### config.mk
export PLATFORM = ihp-sg13g2
export DESIGN_NAME = cache_flush_ctrl_flat
export DESIGN_NICKNAME = d
export VERILOG_FILES = /design/src/rtl/cache_pkg.sv /design/src/rtl/cache_flush_ctrl_if.sv /design/src/rtl/cache_walk_cnt.sv /design/src/rtl/cache_flush_ctrl.sv /design/src/flat_wrapper.sv
export SDC_FILE = /design/constraint.sdc
export NUM_CORES = 1
export LEC_CHECK = 0
export BUFFER_PORTS_ARGS = -buffer_cell sg13g2_buf_2
export CORE_UTILIZATION = 40
export CTS_CLUSTER_SIZE = 6
export DETAILED_ROUTE_END_ITERATION = 8
export PLACE_DENSITY = 0.78
export RECOVER_POWER = 25
export SKIP_CTS_REPAIR_TIMING = 1
export SLEW_MARGIN = 5
export SYNTH_ARGS = -nofsm -noshare
export SYNTH_HDL_FRONTEND = slang
export SYNTH_SLANG_ARGS = --single-unit
### constraint.sdc
create_clock -name clk -period 3 [get_ports clk]
set_clock_uncertainty 0.05 [all_clocks]
set_input_delay 0.9 -clock clk [delete_from_list [all_inputs] [get_ports clk]]
set_output_delay 0.9 -clock clk [all_outputs]
set_load 0.1 [all_outputs]
### src/rtl/cache_pkg.sv
// Shared types and width helpers for the data-cache flush sequencer.
package cache_pkg;

   // Walk modes; the raw encoding 2'b11 is folded onto FL_FLUSH by decode_mode.
   typedef enum logic [1:0] {
      FL_FLUSH = 2'b00,
      FL_CLEAN = 2'b01,
      FL_INVAL = 2'b10
   } fl_mode_e;

   typedef enum logic [2:0] {
      ST_IDLE,
      ST_RD_TAG,
      ST_CHK,
      ST_WB_RD,
      ST_WB_SEND,
      ST_UPD,
      ST_NEXT,
      ST_DONE
   } fl_state_e;

   localparam int LINES_WB_W = 16;

   // Index width that never collapses to zero (a direct-mapped cache still needs a way bit).
   function automatic int idx_w(input int n);
      return (n > 1) ? $clog2(n) : 1;
   endfunction

   function automatic fl_mode_e decode_mode(input logic [1:0] raw);
      case (raw)
         2'b01:   return FL_CLEAN;
         2'b10:   return FL_INVAL;
         default: return FL_FLUSH;
      endcase
   endfunction

endpackage

### src/rtl/cache_flush_ctrl_if.sv
// Tag/data array and write-back memory port of the flush sequencer.
// Handshake: mem_req is valid; a word transfers on any cycle where mem_req and
// mem_gnt are both high; mem_addr/mem_wdata/mem_last stay stable while mem_req
// waits for mem_gnt, and mem_req never depends combinationally on mem_gnt.
interface cache_flush_ctrl_if #(
   parameter int SETS       = 64,
   parameter int WAYS       = 4,
   parameter int LINE_WORDS = 8,
   parameter int DATA_W     = 32,
   parameter int ADDR_W     = 32
);
   import cache_pkg::*;

   localparam int SET_W  = $clog2(SETS);
   localparam int WAY_W  = idx_w(WAYS);
   localparam int WORD_W = $clog2(LINE_WORDS);
   localparam int BYTE_W = $clog2(DATA_W / 8);
   localparam int TAG_W  = ADDR_W - SET_W - WORD_W - BYTE_W;

   logic [SET_W-1:0]  arr_set;
   logic [WAY_W-1:0]  arr_way;
   logic              ta_rd;
   logic              ta_valid;
   logic              ta_dirty;
   logic [TAG_W-1:0]  ta_tag;
   logic              ta_wr;
   logic              ta_wr_valid;
   logic              ta_wr_dirty;
   logic              da_rd;
   logic [WORD_W-1:0] da_word;
   logic [DATA_W-1:0] da_rdata;
   logic              mem_req;
   logic              mem_gnt;
   logic [ADDR_W-1:0] mem_addr;
   logic [DATA_W-1:0] mem_wdata;
   logic              mem_last;

   modport master (
      output arr_set, arr_way, ta_rd, ta_wr, ta_wr_valid, ta_wr_dirty,
      output da_rd, da_word, mem_req, mem_addr, mem_wdata, mem_last,
      input  ta_valid, ta_dirty, ta_tag, da_rdata, mem_gnt
   );

   modport slave (
      input  arr_set, arr_way, ta_rd, ta_wr, ta_wr_valid, ta_wr_dirty,
      input  da_rd, da_word, mem_req, mem_addr, mem_wdata, mem_last,
      output ta_valid, ta_dirty, ta_tag, da_rdata, mem_gnt
   );

endinterface

### src/rtl/cache_walk_cnt.sv
// Set/way/word position counters for the flush walk, with terminal flags.
module cache_walk_cnt
   import cache_pkg::*;
#(
   parameter int SETS       = 64,
   parameter int WAYS       = 4,
   parameter int LINE_WORDS = 8,
   parameter int SET_W      = $clog2(SETS),
   parameter int WAY_W      = idx_w(WAYS),
   parameter int WORD_W     = $clog2(LINE_WORDS)
) (
   input  logic              clk,
   input  logic              rst,
   input  logic              clr,
   input  logic              way_step,
   input  logic              word_step,
   output logic [SET_W-1:0]  set_idx,
   output logic [WAY_W-1:0]  way_idx,
   output logic [WORD_W-1:0] word_idx,
   output logic              last_set,
   output logic              last_way,
   output logic              last_word
);

   assign last_set  = (set_idx == SET_W'(SETS - 1));
   assign last_way  = (way_idx == WAY_W'(WAYS - 1));
   assign last_word = (word_idx == WORD_W'(LINE_WORDS - 1));

   // Way steps first and carries into set; word wraps back to 0 after the last word of a line.
   always_ff @(posedge clk or posedge rst) begin
      if (rst) begin
         set_idx  <= '0;
         way_idx  <= '0;
         word_idx <= '0;
      end else if (clr) begin
         set_idx  <= '0;
         way_idx  <= '0;
         word_idx <= '0;
      end else begin
         if (way_step) begin
            if (last_way) begin
               way_idx <= '0;
               set_idx <= last_set ? '0 : set_idx + 1'b1;
            end else begin
               way_idx <= way_idx + 1'b1;
            end
         end
         if (word_step) begin
            word_idx <= last_word ? '0 : word_idx + 1'b1;
         end
      end
   end

endmodule

### src/rtl/cache_flush_ctrl.sv
// Flush / clean / invalidate sequencer: walks every set and way, writes dirty
// lines back word by word, then rewrites the tag state of each touched line.
module cache_flush_ctrl
   import cache_pkg::*;
#(
   parameter int SETS       = 64,
   parameter int WAYS       = 4,
   parameter int LINE_WORDS = 8,
   parameter int DATA_W     = 32,
   parameter int ADDR_W     = 32
) (
   input  logic                  clk,
   input  logic                  rst,
   input  logic                  fl_start,
   input  logic [1:0]            fl_mode,
   output logic                  fl_busy,
   output logic                  fl_complete,
   output logic [LINES_WB_W-1:0] fl_lines_wb,
   output fl_state_e             dbg_state,
   cache_flush_ctrl_if.master    bus
);

   localparam int SET_W  = $clog2(SETS);
   localparam int WAY_W  = idx_w(WAYS);
   localparam int WORD_W = $clog2(LINE_WORDS);
   localparam int BYTE_W = $clog2(DATA_W / 8);
   localparam int TAG_W  = ADDR_W - SET_W - WORD_W - BYTE_W;
   localparam int OFF_W  = WORD_W + BYTE_W;

   fl_state_e         state_q, state_d;
   fl_mode_e          mode_q;
   logic [TAG_W-1:0]  tag_q;
   logic [DATA_W-1:0] wdata_q;
   logic              rd_pend_q;

   logic [SET_W-1:0]  set_idx;
   logic [WAY_W-1:0]  way_idx;
   logic [WORD_W-1:0] word_idx;
   logic              last_set, last_way, last_word;

   logic              cnt_clr, way_step, word_step;
   logic              start_ok, tag_ld, wb_done, walk_end;

   cache_walk_cnt #(
      .SETS       (SETS),
      .WAYS       (WAYS),
      .LINE_WORDS (LINE_WORDS)
   ) u_cnt (
      .clk       (clk),
      .rst       (rst),
      .clr       (cnt_clr),
      .way_step  (way_step),
      .word_step (word_step),
      .set_idx   (set_idx),
      .way_idx   (way_idx),
      .word_idx  (word_idx),
      .last_set  (last_set),
      .last_way  (last_way),
      .last_word (last_word)
   );

   assign bus.arr_set     = set_idx;
   assign bus.arr_way     = way_idx;
   assign bus.da_word     = word_idx;
   assign bus.ta_wr_dirty = 1'b0;
   assign bus.mem_last    = bus.mem_req & last_word;
   assign bus.mem_addr    = (ADDR_W'(tag_q) << (SET_W + OFF_W))
                          | (ADDR_W'(set_idx) << OFF_W)
                          | (ADDR_W'(word_idx) << BYTE_W);
   // The array presents da_rdata only in the cycle after da_rd; forward it then,
   // and replay the captured copy for as long as the memory stalls.
   assign bus.mem_wdata   = rd_pend_q ? bus.da_rdata : wdata_q;
   assign dbg_state       = state_q;

   // State register.
   always_ff @(posedge clk or posedge rst) begin
      if (rst) state_q <= ST_IDLE;
      else     state_q <= state_d;
   end

   // Next state and Moore strobes; mem_req depends on state only.
   always_comb begin
      state_d         = state_q;
      cnt_clr         = 1'b0;
      way_step        = 1'b0;
      word_step       = 1'b0;
      start_ok        = 1'b0;
      tag_ld          = 1'b0;
      wb_done         = 1'b0;
      walk_end        = 1'b0;
      bus.ta_rd       = 1'b0;
      bus.ta_wr       = 1'b0;
      bus.ta_wr_valid = 1'b0;
      bus.da_rd       = 1'b0;
      bus.mem_req     = 1'b0;
      case (state_q)
         ST_IDLE, ST_DONE: begin
            if (fl_start) begin
               state_d  = ST_RD_TAG;
               cnt_clr  = 1'b1;
               start_ok = 1'b1;
            end
         end
         ST_RD_TAG: begin
            bus.ta_rd = 1'b1;
            state_d   = ST_CHK;
         end
         ST_CHK: begin
            if (!bus.ta_valid)             state_d = ST_NEXT;
            else if (mode_q == FL_INVAL)   state_d = ST_UPD;
            else if (bus.ta_dirty) begin
               state_d = ST_WB_RD;
               tag_ld  = 1'b1;
            end
            else if (mode_q == FL_FLUSH)   state_d = ST_UPD;
            else                           state_d = ST_NEXT;
         end
         ST_WB_RD: begin
            bus.da_rd = 1'b1;
            state_d   = ST_WB_SEND;
         end
         ST_WB_SEND: begin
            bus.mem_req = 1'b1;
            if (bus.mem_gnt) begin
               word_step = 1'b1;
               if (last_word) begin
                  wb_done = 1'b1;
                  state_d = ST_UPD;
               end else begin
                  state_d = ST_WB_RD;
               end
            end
         end
         ST_UPD: begin
            bus.ta_wr       = 1'b1;
            bus.ta_wr_valid = (mode_q == FL_CLEAN);
            state_d         = ST_NEXT;
         end
         ST_NEXT: begin
            way_step = 1'b1;
            if (last_way && last_set) begin
               walk_end = 1'b1;
               state_d  = ST_DONE;
            end else begin
               state_d  = ST_RD_TAG;
            end
         end
         default: state_d = ST_IDLE;
      endcase
   end

   // Walk bookkeeping: latched mode/tag, status flags, write-back count, data capture.
   always_ff @(posedge clk or posedge rst) begin
      if (rst) begin
         mode_q      <= FL_FLUSH;
         tag_q       <= '0;
         fl_busy     <= 1'b0;
         fl_complete <= 1'b0;
         fl_lines_wb <= '0;
         rd_pend_q   <= 1'b0;
         wdata_q     <= '0;
      end else begin
         rd_pend_q <= bus.da_rd;
         if (rd_pend_q) wdata_q <= bus.da_rdata;
         if (tag_ld)    tag_q   <= bus.ta_tag;
         if (start_ok) begin
            mode_q      <= decode_mode(fl_mode);
            fl_busy     <= 1'b1;
            fl_complete <= 1'b0;
            fl_lines_wb <= '0;
         end
         if (wb_done && (fl_lines_wb != {LINES_WB_W{1'b1}})) begin
            fl_lines_wb <= fl_lines_wb + 1'b1;
         end
         if (walk_end) begin
            fl_busy     <= 1'b0;
            fl_complete <= 1'b1;
         end
      end
   end

endmodule

### src/flat_wrapper.sv
// flat-port wrapper written by rule: the top's interface ports become plain ports
module cache_flush_ctrl_flat import cache_pkg::*;
#(
   parameter int SETS       = 64,
   parameter int WAYS       = 4,
   parameter int LINE_WORDS = 8,
   parameter int DATA_W     = 32,
   parameter int ADDR_W     = 32
)
  (clk, rst, fl_start, fl_mode, fl_busy, fl_complete, fl_lines_wb, dbg_state, bus_arr_set, bus_arr_way, bus_ta_rd, bus_ta_wr, bus_ta_wr_valid, bus_ta_wr_dirty, bus_da_rd, bus_da_word, bus_mem_req, bus_mem_addr, bus_mem_wdata, bus_mem_last, bus_ta_valid, bus_ta_dirty, bus_ta_tag, bus_da_rdata, bus_mem_gnt);
  cache_flush_ctrl_if #(.SETS(SETS), .WAYS(WAYS), .LINE_WORDS(LINE_WORDS), .DATA_W(DATA_W), .ADDR_W(ADDR_W)) bus_i ();
  input  logic clk;
  input  logic rst;
  input  logic fl_start;
  input  logic [1:0] fl_mode;
  output logic fl_busy;
  output logic fl_complete;
  output logic [LINES_WB_W-1:0] fl_lines_wb;
  output fl_state_e dbg_state;
  output wire logic [$bits(bus_i.arr_set)-1:0] bus_arr_set;
  output wire logic [$bits(bus_i.arr_way)-1:0] bus_arr_way;
  output wire logic [$bits(bus_i.ta_rd)-1:0] bus_ta_rd;
  output wire logic [$bits(bus_i.ta_wr)-1:0] bus_ta_wr;
  output wire logic [$bits(bus_i.ta_wr_valid)-1:0] bus_ta_wr_valid;
  output wire logic [$bits(bus_i.ta_wr_dirty)-1:0] bus_ta_wr_dirty;
  output wire logic [$bits(bus_i.da_rd)-1:0] bus_da_rd;
  output wire logic [$bits(bus_i.da_word)-1:0] bus_da_word;
  output wire logic [$bits(bus_i.mem_req)-1:0] bus_mem_req;
  output wire logic [$bits(bus_i.mem_addr)-1:0] bus_mem_addr;
  output wire logic [$bits(bus_i.mem_wdata)-1:0] bus_mem_wdata;
  output wire logic [$bits(bus_i.mem_last)-1:0] bus_mem_last;
  input wire logic [$bits(bus_i.ta_valid)-1:0] bus_ta_valid;
  input wire logic [$bits(bus_i.ta_dirty)-1:0] bus_ta_dirty;
  input wire logic [$bits(bus_i.ta_tag)-1:0] bus_ta_tag;
  input wire logic [$bits(bus_i.da_rdata)-1:0] bus_da_rdata;
  input wire logic [$bits(bus_i.mem_gnt)-1:0] bus_mem_gnt;
  assign bus_arr_set = bus_i.arr_set;
  assign bus_arr_way = bus_i.arr_way;
  assign bus_ta_rd = bus_i.ta_rd;
  assign bus_ta_wr = bus_i.ta_wr;
  assign bus_ta_wr_valid = bus_i.ta_wr_valid;
  assign bus_ta_wr_dirty = bus_i.ta_wr_dirty;
  assign bus_da_rd = bus_i.da_rd;
  assign bus_da_word = bus_i.da_word;
  assign bus_mem_req = bus_i.mem_req;
  assign bus_mem_addr = bus_i.mem_addr;
  assign bus_mem_wdata = bus_i.mem_wdata;
  assign bus_mem_last = bus_i.mem_last;
  assign bus_i.ta_valid = bus_ta_valid;
  assign bus_i.ta_dirty = bus_ta_dirty;
  assign bus_i.ta_tag = bus_ta_tag;
  assign bus_i.da_rdata = bus_da_rdata;
  assign bus_i.mem_gnt = bus_mem_gnt;
  cache_flush_ctrl #(.SETS(SETS), .WAYS(WAYS), .LINE_WORDS(LINE_WORDS), .DATA_W(DATA_W), .ADDR_W(ADDR_W)) u_core (.clk(clk), .rst(rst), .fl_start(fl_start), .fl_mode(fl_mode), .fl_busy(fl_busy), .fl_complete(fl_complete), .fl_lines_wb(fl_lines_wb), .dbg_state(dbg_state), .bus(bus_i));
endmodule
== Word-level counts from Yosys, hierarchy flattened ==
Index checks and enable logic that the tools add are counted.

* Flip-flop bits (word level): 88
* Bits in latches: 0
* Bits in writable memories: 0
* ROM bits: 0
* Input bits: 61
* Output and inout port bits: 103
* Word-level logic and storage cells: 93
* Memories: 0

* $add $sub $neg: 4
* $mul: 0
* Div/mod/pow operators: 0
* Order comparisons: 0
* Equality and inequality tests: 17
* Shift-type cells: 0
* Muxes and demuxes: 46
* Bitwise logic cells: 3
* Reductions and logical operators: 12

{| class="wikitable"
|+ Operators with widths
! kind !! number
|-
| 16-bit 2-to-1 mux || 2
|-
| 32-bit 2-to-1 mux || 1
|-
| 32-bit by 11-bit OR with 32-bit output || 1
|-
| 32-bit by 5-bit OR with 32-bit output || 1
|-
| 3-bit 2-to-1 mux || 10
|-
| 6-bit 2-to-1 mux || 4
|-
| 1-bit 2-to-1 mux || 23
|-
| 3-bit case mux with 7 select lines || 1
|-
| 16-bit by 1-bit adder with 16-bit output, second input constant || 1
|-
| 16-bit != test, second input constant || 1
|-
| 3-bit == test, second input constant || 5
|-
| 2-bit nonzero test || 5
|-
| 2-bit 2-to-1 mux || 4
|-
| 6-bit by 1-bit adder with 6-bit output, second input constant || 1
|-
| 2-bit == test, second input constant || 3
|-
| 3-bit by 2-bit == test with 1-bit output, second input constant || 2
|-
| 6-bit == test, second input constant || 1
|-
| 2-bit by 1-bit == test with 1-bit output, second input constant || 2
|-
| 2-bit != test, second input constant || 2
|-
| 2-bit case mux with 2 select lines || 1
|-
| 2-bit AND reduction || 2
|-
| 3-bit by 1-bit adder with 3-bit output, second input constant || 1
|-
| 3-bit by 1-bit == test with 1-bit output, second input constant || 1
|-
| 3-bit logical NOT || 1
|-
| 5 further kinds || 6
|}

== Longest topological paths before layout ==
Gate-level depths: netlist (run 1).

* Depth in word-level cells: 6
* Mapped depth: 7
* Gate-level depth less buffers: 4

== Cells and area by module ==
Synthesis (run 1) repeated with hierarchy kept, for this count alone.

* Cells, all modules: 371
* Area total of the unflattened synthesis: 7551.3 sq um

{| class="wikitable"
|+ By module, submodules not included
! module !! times used !! cells each !! area an instance (sq um) !! sequential area each (sq um)
|-
| cache_flush_ctrl || 1 || 317 || 6576.9 || 3772.1
|-
| cache_walk_cnt || 1 || 54 || 974.3 || 538.9
|}

== Worst setup path before layout (run 1) ==
No wires, ideal clock.

* Path kind: reg2out
* Start point: register u_core.state_q[2] (netlist: u_core.dbg_state[2])
* End point: output bus_ta_wr_valid
* Data arrival time: 2333 ps
* Required time: 2050 ps
* Slack: -283 ps
* Cell stages (with the launch flop): 5
* Buffers on the path: 1
* Cells stage by stage: dfrbpq_1 -> buf_2 -> inv_1 -> nor3_1 -> and3_1

* Word-level cells in the longest chain between the ends: 2

{| class="wikitable"
|+ Ends and longest elaborated chain
! item !! RTL line !! source
|-
| start, declared || cache_flush_ctrl.sv:30 || <nowiki>fl_state_e state_q, state_d;</nowiki>
|-
| start signal, assigned || cache_flush_ctrl.sv:78 || <nowiki>else state_q <= state_d;</nowiki>
|-
| 3-bit == test || cache_flush_ctrl.sv:96 || <nowiki>case (state_q)</nowiki>
|-
| 1-bit 2-to-1 mux || cache_flush_ctrl.sv:96 ||
|-
| end, declared || flat_wrapper.sv:24 || <nowiki>output wire logic [$bits(bus_i.ta_wr_valid)-1:0] bus_ta_wr_valid;</nowiki>
|}

No other way between the ends.

== Worst setup path after layout (run 1) ==
* Start point: register u_core.state_q[1] (netlist: u_core.dbg_state[1])
* End point: output bus_mem_last

* Word-level cells in the longest chain between the ends: 3

{| class="wikitable"
|+ Ends and longest elaborated chain
! item !! RTL line !! source
|-
| 3-bit == test || cache_flush_ctrl.sv:96 ||
|-
| 1-bit 2-to-1 mux || cache_flush_ctrl.sv:96 ||
|-
| 1-bit bitwise AND || cache_flush_ctrl.sv:66 || <nowiki>assign bus.mem_last = bus.mem_req & last_word;</nowiki>
|-
| end, declared || flat_wrapper.sv:31 || <nowiki>output wire logic [$bits(bus_i.mem_last)-1:0] bus_mem_last;</nowiki>
|}

No other way between the ends.

==> qor.yml, run 1 <==
run_status:
  status: "finished, violations left"
  violations: "max-fanout violations"
place:
  gp_congestion: 0.514
  dp.cells: 536
  post-dp-hpwl_um: 14000
  port_buffers: 160
critical_path:
  r2r_cells: 6
  crit_arrival_ns: 1.33
  r2r_slack_ns: 1.36
  path_class: "reg2out"
  cp-start-kind: "register"
  crit_fanout: 8
  crit_path_end_kind: "output pin"
  crit_required_ns: 2.05
  r2r-end: "u_core.tag_q[9]"
  r2r_start: "u_core.dbg_state[0]"
clock_tree:
  cts-root-buf: "buf_4"
  cts_max_path_buffers: 2
  htree_levels: 4
  cts_buffers: 17
  clkSinkCount: 88
  cts.clk_slew.worst_paths_ns: 0.03
  clkLatencyLatePin_ns: 0.34
  cts_tree: "done"
sta:
  worstMarginPinSlew_ns: 0.434
  rsz0062_at_grt: "no"
  slew_viol_final: 0
  timing.final.crit_period_ns: 2.28
  timing.fmax_mhz: 439
  hold_viol_final: 0
  maxSlewHeadroom_pct: 82.7
  fin_setup_tns_ns: 0
  period_share_pct: 76.0
  setup_viol: 0
  drv_fanout: 1
min_path:
  worstHoldPathCells: 2
  hold_class: "reg2reg"
  hold_end: "u_core.fl_busy"
  holdCritStartpoint: "u_core.fl_busy"
synthesis:
  syn-instance-count: 374
  synth_seq_cells: 88
  synth_area_um2: 7590
  avgSynthCellArea_um2: 20.3
  yosysUniqueCellTypes: 32
  ys_warn_count: 1
  seq_area_frac_synth_pct: 56.8
pwr:
  seqPwrFrac_pct: 40.0
  comb_power_share_pct: 47.7
  p_leak_nw: 634
  ir_drop_uv: 6430
  clkPwrFrac_pct: 12.3
  p_per_area_nw_per_um2: 606
  p_switching_mw: 2.58
  internal_power_mw: 3.17
  switching_share_pct: 44.8
final_layout:
  final_common_cell: "buf_2"
  nets: 616
  seq_area_um2: 4310
  num_antenna_cells: 0
  multiInputGateArea_um2: 2880
  final_cell_count_no_fill: 561
  areaGrowthSynthToFinish_pct: 25.0
  fillers: 1043
  drive_above_1_share_pct: 33.0
  mostFrequentLayoutCells: "buf_2, dfrbpq_1, mux2_1, buf_1, inv_1"
detailed_routing:
  post-route-drc-count: 0
  wire_per_inst_um: 30.9
  vias: 3429
  wl_um: 17300
  drt_first_pass_iters: 4
  wl_metal3_um: 8100
  drtIter0Drc: 194
  ant_nets: 0
  metal4_length_um: 315
  vias_per_cell: 6.11
  drt-metal2-wl_um: 8930
job:
  drv_cap: 0
grt:
  grt_max_degree: 17
  first_global_vias: 3577
  overflow: 0
  antenna_found_initial: 0
  grt.total_usage_pct: 7.70
  grt_pass1_wl_um: 25500
floorplanning:
  core-area_um2: 18700
  row_count: 36
  initial_core_util_pct: 40.6
  pin_count: 164
  n_tap_cell: 0
  die_w_um: 173
  die_area_um2: 29800
  die_h_um: 173
-- final cells by class --
| cell class | count | share of cell area [%] |
|---|---|---|
| clock buffer | 17 | 4.13 |
| clock inverter | 8 | 0.459 |
| inverter | 22 | 1.26 |
| multi-input combinational | 229 | 30.3 |
| sequential | 88 | 45.5 |
| tie | 3 | 0.230 |
| timing repair buffer | 194 | 18.1 |
-- synth_stat cells --
master,number,area (µm²)
dfrbpq_1,88,4310
a221oi_1,12,174
nand4_1,12,131
a21o_1,7,88.9
nor2_1,17,123
nor2_2,2,21.8
nand3b_1,3,38.1
tielo,1,7.26
mux2_1,55,998
a21oi_1,15,136
xnor2_1,6,87.1
nand3_1,9,81.6
buf_1,23,167
inv_1,22,120
nand2_1,12,87.1
nor4_1,7,76.2
and3_1,4,50.8
or4_1,4,58.1
or3_1,9,114
a21oi_2,2,29.0
a22oi_1,6,65.1
xor2_1,3,43.5
o21ai_1,9,81.6
nor4_2,4,87.1
nor2b_1,4,36.3
nand2b_1,9,81.6
and2_1,2,18.1
and4_1,4,58.1
buf_4,1,14.5
buf_2,10,90.7
or2_1,3,27.2
nor3_1,9,81.6
-- cells by family (layout without fill, tap and decap cells) --
group | count (synthesis) | after routing | share of synthesized area [%]
compound gates | 51 | 51 | 7.58
xor+xnor | 9 | 9 | 1.72
other cells | 1 | 3 | 0.0957
mux | 55 | 55 | 13.2
simple gates | 114 | 114 | 15.5
flops | 88 | 88 | 56.8
buf+inv | 56 | 241 | 5.17
-- registers in the layout (all words and copies together) (netlist names) --
register and cells:
u_core.u_cnt.way_idx 2, u_core.rd_pend_q 1, u_core.fl_complete 1, u_core.fl_busy 1, u_core.u_cnt.word_idx 3, u_core.wdata_q 32
u_core.tag_q 21, u_core.dbg_state 3, u_core.u_cnt.set_idx 6, u_core.mode_q 2, u_core.fl_lines_wb 16
-- worst max-delay path by stage --
| stage | endpoint | start | cells after the start |
|---|---|---|---|
| floorplan | bus_ta_wr_valid | u_core.dbg_state[2] | 4 |
| global placement | bus_mem_wdata[14] | bus_da_rdata[14] | 3 |
| detailed placement | bus_mem_wdata[10] | bus_da_rdata[10] | 3 |
| CTS | bus_mem_last | u_core.dbg_state[1] | 4 |
| global route | bus_mem_last | u_core.dbg_state[1] | 4 |
| finish | bus_mem_last | u_core.dbg_state[1] | 4 |
-- power by group through the flow --
stage                     registers [mW]  logic (mW)  clock network [mW]
after CTS                           2.30        2.76               0.722
after detailed placement            2.32        2.74                   0
after global routing                2.33        2.84               0.770
after global placement              2.30        2.72                   0
final                               2.30        2.74               0.707
after floorplan                     2.90        1.59                   0
-- through the flow --
step / utilization (%) / area [µm²] / hold WS (ns) / power, mW / setup WS, ns
2_1_floorplan: - / 7610 / 0.239 / 4.49 / 0.229
3_3_place_gp: 48.5 / 9060 / 0.236 / 5.02 / 0.761
5_1_grt: 50.8 / 9480 / 0.275 / 5.94 / 0.622
6_report: 50.8 / 9480 / 0.255 / 5.75 / 0.721
3_5_place_dp: 48.5 / 9060 / 0.253 / 5.06 / 0.748
4_1_cts: 50.8 / 9490 / 0.260 / 5.78 / 0.721
-- metal layers --
metal	up-vias	global-route usage [%]	share of wire, %
Metal1	1760	-	-
Metal2	1604	19.1	51
Metal3	65	12.4	47
Metal4	0	0.0460	1.8
Metal5	-	0	0
-- worst max-delay path, stage by stage (launching register included) --
cell and delay, ns:
dfrbpq_1 0.21, buf_1 0.18, or2_1 0.17, nor3_1 0.17, buf_2 0.27
Power figures use the tool's default switching activity.
==> inputs of run 2 (changes only) <==
- PLACE_DENSITY: 0.78 -> 0.8
- clock period: 3 -> 1.9 ns (I/O delays scaled with it)
==> qor.yml, run 2 (synthesis results as in run 1) <==
detailed_routing:
  vias: 3471
  ant_nets: 0
  wire_per_inst_um: 30.6
  drtIter0Drc: 244
  wl_um: 17300
  post-route-drc-count: 0
  vias_per_cell: 6.13
  drt_first_pass_iters: 4
clock_tree:
  cts_max_path_buffers: 2
  cts_tree: "done"
  cts_buffers: 17
  htree_levels: 4
  cts-root-buf: "buf_4"
  clkSinkCount: 88
  cts.clk_slew.worst_paths_ns: 0.03
  clkLatencyLatePin_ns: 0.34
final_layout:
  postLayoutCoreUtil_pct: 51.3
  nets: 621
  final_common_cell: "buf_2"
  top_regs: "u_core.wdata_q x32, u_core.tag_q x21, u_core.fl_lines_wb x16"
  largest_register: "u_core.wdata_q"
  mostFrequentLayoutCells: "buf_2, dfrbpq_1, mux2_1, buf_1, inv_1"
  drive_above_1_share_pct: 35.2
  fillers: 1031
  final_area_um2: 9590
  num_antenna_cells: 0
  areaGrowthSynthToFinish_pct: 26.5
  multiInputGateArea_um2: 2880
  seq_area_um2: 4310
  largest_register_ffs: 32
place:
  post-dp-hpwl_um: 14200
  port_buffers: 160
  placed_area_um2: 9120
  gp_congestion: 0.501
floorplanning:
  pin_count: 164
  die_h_um: 173
  core-area_um2: 18700
  row_count: 36
  die_w_um: 173
  initial_core_util_pct: 40.6
  die_area_um2: 29800
  n_tap_cell: 0
sta:
  slew_viol_final: 0
  hold_viol_final: 0
  setup_viol: 0
  timing.fmax_mhz: 548
  rsz0062_at_grt: "no"
  maxSlewHeadroom_pct: 84.0
  period_share_pct: 96.0
  drv_fanout: 1
  timing.final.crit_period_ns: 1.82
  worstMarginPinSlew_ns: 0.401
critical_path:
  critical_path.cell_chain: "nand3_1, nor3_1, buf_4"
  crit_family: "simple AND/OR/NAND/NOR gates"
  critPathMaxStageDelay_ns: 0.26
  crit_path_end_kind: "output pin"
  crit_arrival_ns: 1.20
  crit_fanout: 7
  critPathSlowestCell: "dfrbpq_1"
  path_class: "reg2out"
  cp-start-kind: "register"
  crit_required_ns: 1.28
  crit_buf_inv: 1
pwr:
  ir_drop_uv: 7930
  p_leak_nw: 632
  p_per_area_nw_per_um2: 951
job:
  drv_cap: 0
run_status:
  violations: "max-fanout violations"
  status: "finished, violations left"
grt:
  first_global_vias: 3591
  grt_pass1_wl_um: 25800
  overflow: 0
  grt_max_degree: 17
  antenna_found_initial: 0
  grt.total_usage_pct: 7.79
min_path:
  hold_class: "reg2reg"
run 2: cell count changes in the layout (fill, tap and decap cells not counted):
cell	before	now
a21oi_1	16	15
a21oi_2	1	2
and3_1	4	3
and3_2	0	1
buf_1	34	31
buf_2	158	161
buf_4	2	5
buf_8	17	19
dfrbpq_1	88	86
dfrbpq_2	0	2
inv_1	30	28
inv_2	0	2
run 2: stage by stage:
stage	worst slack, ns	setup TNS, ns	power [mW]	hold WS (ns)	instances
after global routing	0.00711	0	9.42	0.272	566
after CTS	-0.0591	-1.08	9.14	0.255	565
after detailed placement	0.235	0	8.00	0.241	540
after floorplan	-0.417	-1.32	7.10	0.239	376
after global placement	0.278	0	7.94	0.231	540
final	0.0753	0	9.12	0.249	566
run 2: per-layer routing:
| layer | vias up | GRT usage (%) | share of wire (%) | routed length [µm] |
|---|---|---|---|---|
| Metal3 | 81 | 12.4 | 46 | 8000 |
| Metal5 | - | 0 | 0.035 | 6 |
| Metal4 | 2 | 0 | 2.1 | 364 |
| Metal1 | 1777 | - | - | - |
| Metal2 | 1611 | 19.5 | 52 | 8950 |
run 2: worst min-delay path, stage by stage (launching register included):
cell and delay [ns]:
dfrbpq_1 0.18, inv_1 0.03, a21oi_1 0.05
run 2: path summary, 6_finish.rpt:
| check | startpoint | end | slack (ns) | cells past startpoint |
|---|---|---|---|---|
| hold reg to reg | u_core.fl_busy | u_core.fl_busy | 0.25 | 2 |
| max in group asynchronous | rst | u_core.wdata_q[3] | 0.77 | 4 |
| min in group asynchronous | rst | u_core.fl_lines_wb[0] | 0.53 | 2 |
| setup reg to reg | u_core.fl_lines_wb[0] | u_core.fl_lines_wb[6] | 0.28 | 5 |
| setup / recovery | u_core.u_cnt.word_idx[0] | bus_mem_last | 0.08 | 3 |
| hold / removal | u_core.fl_busy | u_core.fl_busy | 0.25 | 2 |
run 2: area by class of cell:
type | count | share of cell area, %
clock buffer | 17 | 4.09
clock inverter | 8 | 0.454
inverter | 22 | 1.29
multi-input combinational | 229 | 30.1
sequential | 88 | 45.0
tie | 3 | 0.227
timing repair buffer | 199 | 18.9
run 2: power breakdown:
part	internal (mW)	switching [mW]
Sequential	3.42	0.227
Clock	0.648	0.475
Combinational	0.973	3.38
Total	5.04	4.08
==> inputs of run 3 (changes only) <==
- BUFFER_PORTS_ARGS: -buffer_cell sg13g2_buf_2 -> -buffer_cell sg13g2_buf_4
==> qor.yml, run 3 (synthesis results as in run 1) <==
run_status:
  status: "finished, violations left"
  violations: "max-fanout violations"
critical_path:
  path_class: "reg2out"
  cp-start-kind: "register"
  crit_fanout: 8
  crit_path_end_kind: "output pin"
  crit_required_ns: 1.28
  crit_arrival_ns: 1.18
sta:
  hold_viol_final: 0
  period_share_pct: 94.9
  timing.final.crit_period_ns: 1.80
  setup_viol: 0
  worstMarginPinSlew_ns: 0.366
  maxSlewHeadroom_pct: 85.4
  rsz0062_at_grt: "yes"
  fin_setup_tns_ns: 0
  drv_fanout: 1
  worst_slack_ns: 0.0969
  timing.fmax_mhz: 555
  slew_viol_final: 0
detailed_routing:
  wl_metal3_um: 8080
  drt-metal2-wl_um: 9050
  wl_um: 17400
  metal4_length_um: 236
  top_layer_used: "Metal5"
  wire_per_inst_um: 30.7
  vias: 3434
  drt_first_pass_iters: 4
  vias_per_cell: 6.07
  drtIter0Drc: 161
  ant_nets: 0
  post-route-drc-count: 0
place:
  gp_congestion: 0.500
  dp_slack_ns: 0.217
  post-dp-hpwl_um: 14300
  port_buffers: 160
floorplanning:
  die_area_um2: 29800
  row_count: 36
  initial_core_util_pct: 40.6
  die_h_um: 173
  pin_count: 164
  core-area_um2: 18700
  n_tap_cell: 0
  die_w_um: 173
job:
  drv_cap: 0
pwr:
  comb_power_share_pct: 49.7
  p_leak_nw: 604
  switching_share_pct: 43.2
  p_per_area_nw_per_um2: 912
  seqPwrFrac_pct: 38.5
  ir_drop_uv: 13600
  internal_power_mw: 5.39
  p_switching_mw: 4.10
  clkPwrFrac_pct: 11.8
  finalPower_mw: 9.49
final_layout:
  mostFrequentLayoutCells: "buf_4, dfrbpq_1, mux2_1, buf_1, inv_1"
  final_common_cell: "buf_4"
  nets: 621
  areaGrowthSynthToFinish_pct: 37.2
  seq_area_um2: 4310
  postLayoutCoreUtil_pct: 55.7
  largest_register: "u_core.wdata_q"
  multiInputGateArea_um2: 2880
  top_regs: "u_core.wdata_q x32, u_core.tag_q x21, u_core.fl_lines_wb x16"
  largest_register_ffs: 32
  fillers: 972
  drive_above_1_share_pct: 34.5
  num_antenna_cells: 0
grt:
  grt_max_degree: 17
  grt.total_usage_pct: 7.86
  grt_pass1_wl_um: 26000
  overflow: 0
  antenna_found_initial: 0
  first_global_vias: 3566
clock_tree:
  cts_tree: "done"
  cts_max_path_buffers: 2
  clkLatencyLatePin_ns: 0.34
  clkSinkCount: 88
  cts-root-buf: "buf_4"
  htree_levels: 4
  cts.clk_slew.worst_paths_ns: 0.03
  cts_buffers: 17
min_path:
  hold_class: "reg2reg"
-- run 3: metrics by stage --
step | hold WS [ns] | cell area (µm²) | cells
floorplan | 0.239 | 7630 | 376
global placement | 0.233 | 9970 | 541
detailed placement | 0.245 | 9970 | 541
CTS | 0.256 | 10400 | 566
global route | 0.280 | 10400 | 566
finish | 0.256 | 10400 | 566
-- run 3: final cells by class --
cell class	count	share of cell area [%]
clock buffers	17	3.77
clock inverters	8	0.418
inverters	22	1.19
multi-input cells	229	27.7
flip-flops and latches	88	41.5
tie cells	3	0.209
repair buffers	199	25.3
-- run 3: final timing paths --
| kind | start | endpoint | slack, ns | cells past startpoint |
|---|---|---|---|---|
| max in group asynchronous | rst | u_core.tag_q[16] | 0.53 | 4 |
| setup / recovery | u_core.dbg_state[0] | bus_ta_wr_valid | 0.1 | 4 |
| setup reg to reg | u_core.fl_lines_wb[12] | u_core.fl_lines_wb[7] | 0.41 | 5 |
| min in group asynchronous | rst | u_core.fl_lines_wb[3] | 0.74 | 2 |
| hold / removal | u_core.fl_busy | u_core.fl_busy | 0.26 | 2 |
| hold reg to reg | u_core.fl_busy | u_core.fl_busy | 0.26 | 2 |
-- run 3: metal layers --
metal / vias up / GRT usage, %
Metal5: - / 0
Metal4: 2 / 0.107
Metal3: 46 / 12.8
Metal2: 1613 / 19.3
Metal1: 1773 / -
-- run 3: worst max-delay path, cell delays in order, from the launching register on --
cell,delay (ns)
dfrbpq_2,0.23
inv_2,0.09
nor3_2,0.16
and3_2,0.18
buf_4,0.17
-- run 3: power groups by stage --
stage	combinational, mW	clock [mW]	sequential [mW]
after global routing	4.88	1.22	3.70
after CTS	4.74	1.14	3.65
after detailed placement	4.72	0	3.68
final	4.71	1.12	3.66
after floorplan	2.52	0	4.58
after global placement	4.68	0	3.66
